==> src/rtl/instr_fetch_stage.sv <==
// instr_fetch_stage: issues one I-cache read per PC, feeds IF/ID, and kills wrong-path fetches on redirect.
module instr_fetch_stage #(
    parameter int ADDR_W  = 32,
    parameter int INSTR_W = 32,
    parameter int TIMEOUT = 255
) (
    input  logic               clk,
    input  logic               reset,
    input  logic [ADDR_W-1:0]  pc_in,
    input  logic               redirect,
    input  logic               de_stall,
    output logic               ic_req,
    output logic [ADDR_W-1:0]  ic_addr,
    input  logic               ic_valid,
    input  logic [INSTR_W-1:0] ic_rdata,
    output logic               pc_stall,
    output logic               if_valid,
    output logic [INSTR_W-1:0] if_instr,
    output logic [ADDR_W-1:0]  if_pc,
    output logic               fetch_timeout
);
    localparam logic [1:0] IDLE  = 2'd0;
    localparam logic [1:0] FETCH = 2'd1;
    localparam logic [1:0] HOLD  = 2'd2;
    localparam logic [1:0] DRAIN = 2'd3;
    localparam logic [7:0] TO_MAX = 8'(TIMEOUT);

    logic [1:0]         state, state_n;
    logic [ADDR_W-1:0]  fetch_addr, buf_pc;
    logic [INSTR_W-1:0] buf_instr;
    logic [7:0]         wait_cnt;
    logic               busy, advance, room, release_buf, waiting;

    assign busy        = (state == FETCH) | (state == DRAIN);
    assign ic_req      = busy;
    assign ic_addr     = fetch_addr;
    assign advance     = (state == FETCH) & ic_valid & ~redirect;
    assign pc_stall    = ~redirect & ~advance;
    assign room        = ~if_valid | ~de_stall;
    assign release_buf = (state == HOLD) & ~redirect & ~de_stall;
    assign waiting     = busy & ~ic_valid;

    // A killed request still waits in DRAIN for its response so the cache handshake stays paired.
    assign state_n = (state == IDLE)  ? FETCH :
                     (state == FETCH) ? (ic_valid ? ((redirect | room) ? IDLE : HOLD) : (redirect ? DRAIN : FETCH)) :
                     (state == HOLD)  ? ((redirect | ~de_stall) ? IDLE : HOLD) :
                                        (ic_valid ? IDLE : DRAIN);

    always_ff @(posedge clk or negedge reset) begin
        if (!reset) begin
            state         <= IDLE;
            fetch_addr    <= '0;
            buf_pc        <= '0;
            buf_instr     <= '0;
            if_valid      <= 1'b0;
            if_instr      <= '0;
            if_pc         <= '0;
            wait_cnt      <= '0;
            fetch_timeout <= 1'b0;
        end else begin
            state <= state_n;
            if (state == IDLE) fetch_addr <= pc_in;
            if (advance & ~room) begin
                buf_instr <= ic_rdata;
                buf_pc    <= fetch_addr;
            end
            if (redirect) if_valid <= 1'b0;
            else if ((advance & room) | release_buf) begin
                if_valid <= 1'b1;
                if_instr <= release_buf ? buf_instr : ic_rdata;
                if_pc    <= release_buf ? buf_pc : fetch_addr;
            end else if (!de_stall) if_valid <= 1'b0;
            wait_cnt <= waiting ? ((wait_cnt == TO_MAX) ? wait_cnt : wait_cnt + 8'd1) : 8'd0;
            if (waiting & (wait_cnt + 8'd1 == TO_MAX)) fetch_timeout <= 1'b1;
        end
    end
endmodule

==> config.mk <==
export PLATFORM = ihp-sg13g2
export DESIGN_NAME = instr_fetch_stage
export DESIGN_NICKNAME = d
export VERILOG_FILES = /design/src/rtl/instr_fetch_stage.sv
export SDC_FILE = /design/constraint.sdc
export NUM_CORES = 1
export LEC_CHECK = 0
export BUFFER_PORTS_ARGS = -buffer_cell sg13g2_buf_4
export CAP_MARGIN = 40
export CORE_MARGIN = 20
export CORE_UTILIZATION = 43
export DETAILED_ROUTE_END_ITERATION = 8
export PLACE_DENSITY = 0.67
export SETUP_SLACK_MARGIN = 0.05
export SYNTH_ARGS = -nofsm -noshare
export SYNTH_HDL_FRONTEND = slang
export SYNTH_SLANG_ARGS = --single-unit
==> constraint.sdc <==
create_clock -name clk -period 1.85 [get_ports clk]
set_input_delay 0.185 -clock clk [delete_from_list [all_inputs] [get_ports clk]]
set_output_delay 0.185 -clock clk [all_outputs]
set_load 0.1 [all_outputs]
==> results of run 1 <==
path summary, 6_finish.rpt:
| check | start | end | slack (ps) | depth (start not counted) |
|---|---|---|---|---|
| max reg2reg | state[0]$_DFF_PN0_ | buf_pc[22]$_DFFE_PN0P_ | 350 | 6 |
| min reg2reg | fetch_timeout$_DFFE_PN0P_ | fetch_timeout$_DFFE_PN0P_ | 280 | 2 |
| max in group asynchronous | reset | ic_addr[24]$_DFFE_PN0P_ | 790 | 5 |
| max | state[0]$_DFF_PN0_ | buf_pc[22]$_DFFE_PN0P_ | 350 | 6 |
| min | redirect | if_valid$_DFFE_PN0P_ | 50 | 3 |
| min in group asynchronous | reset | buf_instr[14]$_DFFE_PN0P_ | 410 | 2 |
metrics by stage:
stage	power, uW	instance area, sq um	util (%)
global route	18570	18480	60.17
CTS	18030	18450	60.06
floorplan	12250	13470	-
global placement	14020	15830	51.55
finish	17940	18480	60.17
detailed placement	14120	15830	51.55
synthesized netlist by cell type:
cell type / count / share of area (%)
dfrbpq_1: 172 / 63
inv_1: 130 / 5.3
nor2_1: 73 / 3.9
mux2_1: 66 / 8.9
a221oi_1: 63 / 6.8
o21ai_1: 37 / 2.5
nand2_1: 36 / 1.9
buf_4: 9 / 0.97
buf_1: 8 / 0.43
buf_2: 8 / 0.54
buf_8: 8 / 1.4
buf_16: 7 / 2.4
a21oi_1: 5 / 0.34
nand2b_1: 4 / 0.27
nor3_1: 4 / 0.27
nand3b_1: 3 / 0.28
and4_1: 2 / 0.22
nor2b_1: 2 / 0.13
nor2b_2: 2 / 0.19
xor2_1: 2 / 0.22
a22oi_1: 1 / 0.081
and3_1: 1 / 0.094
nand4_1: 1 / 0.081
nor4_1: 1 / 0.081
or2_1: 1 / 0.067
or4_1: 1 / 0.11
per-layer routing:
layer   wire length [um]  global-route usage (%)  vias up
Metal5                 0                       0        -
Metal4               214                 0.05606        0
Metal3             13040                   13.22       35
Metal2             15370                   20.14     2707
Metal1                 -                       -     2975
worst max-delay path, cell delays in order, from the launching register on:
cell      delay (ps)
dfrbpq_1         260
nand3b_1         200
nor2_1           190
buf_8            130
buf_1            170
buf_1            210
mux2_1           200
layout make-up:
cell class	instances	area, sq um	area share, %
multi-input cells	305	3565	19.29
clock buffers	49	1504	8.139
flip-flops and latches	172	8426	45.60
inverters	130	707.6	3.829
repair buffers	322	4211	22.79
clock inverters	12	65.32	0.3535
state kept, by name, indices dropped and copies added, names as in the netlist, 2 cells and up:
register   cells
buf_instr     32
buf_pc        32
ic_addr       32
if_instr      32
if_pc         32
wait_cnt       8
state          2
power by group:
group	total, uW	internal, uW	switching [uW]
sequential	7620	6980	636
combinational	6540	1860	4680
clock	3790	2580	1200
total	17900	11400	6510
timing repair:
| item | in CTS | in global routing |
|---|---|---|
| gates resized for setup | 0 | 0 |
| hold buffers | 64 | 2 |
| endpoints found under the hold margin | 87 | 3 |
| setup endpoints to repair | 0 | 0 |
kinds of logic (layout without fill, tap and decap cells):
kind of cell,after synthesis,after routing
compound gates,106,106
simple gates,131,131
xor+xnor,2,2
buf+inv,170,513
flops,172,172
mux,66,66
==> flow_metrics.tcl, run 1 <==
set metrics [dict create \
    clock_path_buffers 3 \
    yosys_warnings 1 \
    holdWs_ps 50.08 \
    vdd_drop_max_uv 12860 \
    final_common_cell "dfrbpq_1" \
    nets 1049 \
    drcViolationCount 0 \
    post-route-period-util_pct 80.94 \
    grt.total_usage_pct 8.168 \
    synth_nets 716 \
    rsz0062_at_grt "false" \
    cp.arrival_ps 1740 \
    wl_per_cell_um 28.92 \
    synthXorXnorAreaFrac_pct 0.2156 \
    synth-compound-area-share_pct 9.701 \
    finalNonFillerCells 990 \
    synth_comb_area_leader "buffers and inverters" \
    slew_headroom_pct 89.00 \
    synthesis.area_sq_um 13470 \
    antenna_found_initial 0 \
    layout_common_cells "172 x dfrbpq_1, 168 x buf_4, 142 x inv_1" \
    syn_area_per_cell_sq_um 20.81 \
    netlist_instances 647 \
    path_max_fanout 8 \
    slew_viol_final 0 \
    grt_pass1_wl_mm 44.72 \
    io_buffer_count 168 \
    synth_seq_cells 172 \
    die_x_um 217.0 \
    overflow 0 \
    setup_tns_ps 0 \
    routabilityCongestion 0.5934 \
    viasPerCell 5.775 \
    criticalPathCategory "flop to flop" \
    final_antenna_net_count 0 \
    clkSlewWorstSetupHoldPaths_ps 30 \
    yosys-mux-area-fraction_pct 8.893 \
    setup_ws_ps 352.6 \
    p_leak_uw 0.9352 \
    grt_start_max_net_pins 17 \
    num_tap_cells 0 \
    skew_ps 8.309 \
    endpoint_kind "flop" \
    vias 5717 \
    fp-row-count 46 \
    synth_cell_type_count 26 \
    startpoint_type "flop" \
    hpwlAfterDp_mm 21.53 \
    max_freq_ghz 0.6678 \
    place_inst 863 \
    drt_iter0_drc 214 \
    core_area_sq_um 30710 \
    htreeDepth 5 \
    top_level_ports 169 \
    ys_seq_area_share_pct 62.57 \
    routed_wl_mm 28.63 \
    drv_fanout 1 \
    hold_viol_final 0 \
    tightest_slew_ps 275.8 \
    nFillCells 1490 \
    grt_pass1_vias 6411 \
    status "finished with violations" \
    violations "fanout limit" \
    clkLatencyLatePin_ps 370 \
    numCtsBuffers 49 \
    synth-simple-area-share_pct 7.666 \
    die_area_sq_um 47070 \
    p_per_area_nw_per_um2 970.7 \
    post-cts-setup-buffers 0 \
    hp-class "input pin to flop" \
    post-place-ws_ps 338.3 \
    max-cap-violations 0 \
    cts_tree "built" \
    cts_root_buf "buf_8" \
    areaGrowthSynthToFinish_pct 37.23 \
    min_period_ps 1497 \
    worstPathRequired_ps 2100 \
    die_h_um 217.0 \
    layout-drive-gt1-share_pct 22.83 \
    setup_viol 0 \
    dr.pass1.iters 4 \
    start_util_pct 43.84 \
    clock_sink_count 172 \
    antennaDiodeCount 0 \
]
Note: power is estimated with default switching activity, not from simulation.
==> inputs of run 2 (changes only) <==
Settings changed: PLACE_DENSITY 0.67 to 0.69.
Clock period 1.85 ns to 1.34 ns, I/O delays scaled along.
==> run 2 against run 1 <==
  * The run still ends with fanout limit unresolved
  * Total power rose by 38%
  * Clock power rose by 39%
  * Via count fell by 3.6%
  * Non-clock buffer count rose by 12
  * Wire length fell by 3.2%
  * Critical path type unchanged
  * Largest cell class unchanged
  * Highest routed layer unchanged
==> flow_metrics.tcl, run 2 (synthesis results as in run 1) <==
set metrics [dict create \
    setup_ws_ps 122.3 \
    nFillCells 1463 \
    overflow 0 \
    die_x_um 217.0 \
    fp-row-count 46 \
    clock_sink_count 172 \
    max-cap-violations 0 \
    holdPathStages 3 \
    finalNonFillerCells 1003 \
    r2r_setup_slack_ps 120 \
    worstPathRequired_ps 1570 \
    worstPathCellList "inv_1 > or4_1 > nor2b_2 > buf_4 > buf_1 > a221oi_1" \
    setup_tns_ps 0 \
    num_tap_cells 0 \
    post-cts-setup-buffers 0 \
    violations "fanout limit" \
    p_leak_uw 0.9275 \
    r2r_cells 6 \
    skew_ps 15.08 \
    grt_pass1_wl_mm 42.55 \
    layout_common_cells "171 x dfrbpq_1, 171 x buf_4, 142 x inv_1" \
    max_freq_ghz 0.8212 \
    metal4_usage_pct 0 \
    routabilityCongestion 0.5863 \
    hold_viol_final 0 \
    post-route-period-util_pct 90.87 \
    die_h_um 217.0 \
    die_area_sq_um 47070 \
    slew_viol_final 0 \
    final_antenna_net_count 0 \
    nets 1061 \
    grtUsagemetal2_pct 18.73 \
    setup_viol 0 \
    grt_start_max_net_pins 17 \
    vias 5509 \
    layout-drive-gt1-share_pct 24.73 \
    cp.arrival_ps 1450 \
    path_max_fanout 8 \
    antennaDiodeCount 0 \
    min-delay-start "redirect" \
    viasPerCell 5.493 \
    grt_most_used_layer "Metal2" \
    cts_root_buf "buf_8" \
    grt_pass1_vias 6185 \
    antenna_found_initial 0 \
    min_to "if_valid$_DFFE_PN0P_" \
    start_util_pct 43.84 \
    areaGrowthSynthToFinish_pct 38.57 \
    drv_fanout 1 \
    io_buffer_count 168 \
    clock_path_buffers 3 \
    status "finished with violations" \
    top_level_ports 169 \
    tightest_slew_ps 243.9 \
    max_stage_delay_ps 230 \
    endpoint_kind "flop" \
    rsz0062_at_grt "false" \
    holdWs_ps 29.52 \
    rr_startpoint "state[1]$_DFF_PN0_" \
    dr.pass1.iters 4 \
    hp-class "input pin to flop" \
    post-place-ws_ps -179.1 \
    min_period_ps 1218 \
    vdd_drop_max_uv 13170 \
    wl_per_cell_um 27.62 \
    reg2reg_to "if_instr[14]$_DFFE_PN0P_" \
    clkSlewWorstSetupHoldPaths_ps 20 \
    p_per_area_nw_per_um2 1329 \
    startpoint_type "flop" \
    clkLatencyLatePin_ps 380 \
    slowest_stage "or4_1" \
    place_inst 876 \
    grt.total_usage_pct 7.896 \
    use_metal3_pct 13.39 \
    drcViolationCount 0 \
    criticalPathCategory "flop to flop" \
    routed_wl_mm 27.70 \
    numCtsBuffers 49 \
    htreeDepth 5 \
    cts_tree "built" \
    hpwlAfterDp_mm 20.95 \
    slew_headroom_pct 90.27 \
    core_area_sq_um 30710 \
    drt_iter0_drc 219 \
]
## run 2: area by class of cell
| class | count | area [sq um] | area share (%) |
|---|---|---|---|
| clock buffers | 50 | 1511 | 8.099 |
| clock inverters | 12 | 65.32 | 0.3500 |
| inverters | 130 | 707.6 | 3.792 |
| multi-input cells | 305 | 3569 | 19.12 |
| flip-flops and latches | 172 | 8428 | 45.16 |
| repair buffers | 334 | 4380 | 23.47 |
## run 2: how the worst max path moves through the flow
| stage | startpoint | to | cells past startpoint |
|---|---|---|---|
| 2_1_floorplan | if_valid$_DFFE_PN0P_ | buf_pc[0]$_DFFE_PN0P_ | 5 |
| 3_3_place_gp | state[0]$_DFF_PN0_ | buf_pc[14]$_DFFE_PN0P_ | 5 |
| 3_5_place_dp | state[1]$_DFF_PN0_ | buf_instr[18]$_DFFE_PN0P_ | 7 |
| 4_1_cts | state[1]$_DFF_PN0_ | if_pc[19]$_DFFE_PN0P_ | 6 |
| 5_1_grt | state[1]$_DFF_PN0_ | if_pc[19]$_DFFE_PN0P_ | 6 |
| 6_report | state[1]$_DFF_PN0_ | if_instr[14]$_DFFE_PN0P_ | 6 |
## run 2: through the flow
| step | instance area (sq um) | utilization (%) | total power, uW |
|---|---|---|---|
| finish | 18660 | 60.76 | 24800 |
| global route | 18660 | 60.76 | 25720 |
| CTS | 18660 | 60.75 | 24950 |
| detailed placement | 15990 | 52.06 | 19560 |
| global placement | 15970 | 52.01 | 19460 |
| floorplan | 13470 | - | 16920 |
## run 2: repair_timing
item                                    in CTS  in global routing
hold buffers                                66                  0
pin swaps                                    1                  0
endpoints found under the hold margin       97                  0
endpoints found under the setup margin       8                  8
resized for setup                            4                  2
## run 2: power breakdown
group	total [uW]	switching, uW	internal [uW]
logic	9100	6470	2630
registers	10500	814	9640
clock network	5250	1670	3580
total	24800	8950	15800
## run 2: routing by layer
layer / routed length (um) / up-vias
Metal1: - / 2991
Metal2: 14610 / 2482
Metal3: 12940 / 36
Metal4: 154 / 0
Metal5: 0 / -
## run 2: critical path: cells and delay by family (launching register included)
family                 cells  cell delay, ps
AO/OA/AOI/OAI              1             150
buffers and inverters      3             330
flip-flops                 1             210
AND/OR/NAND/NOR            2             380
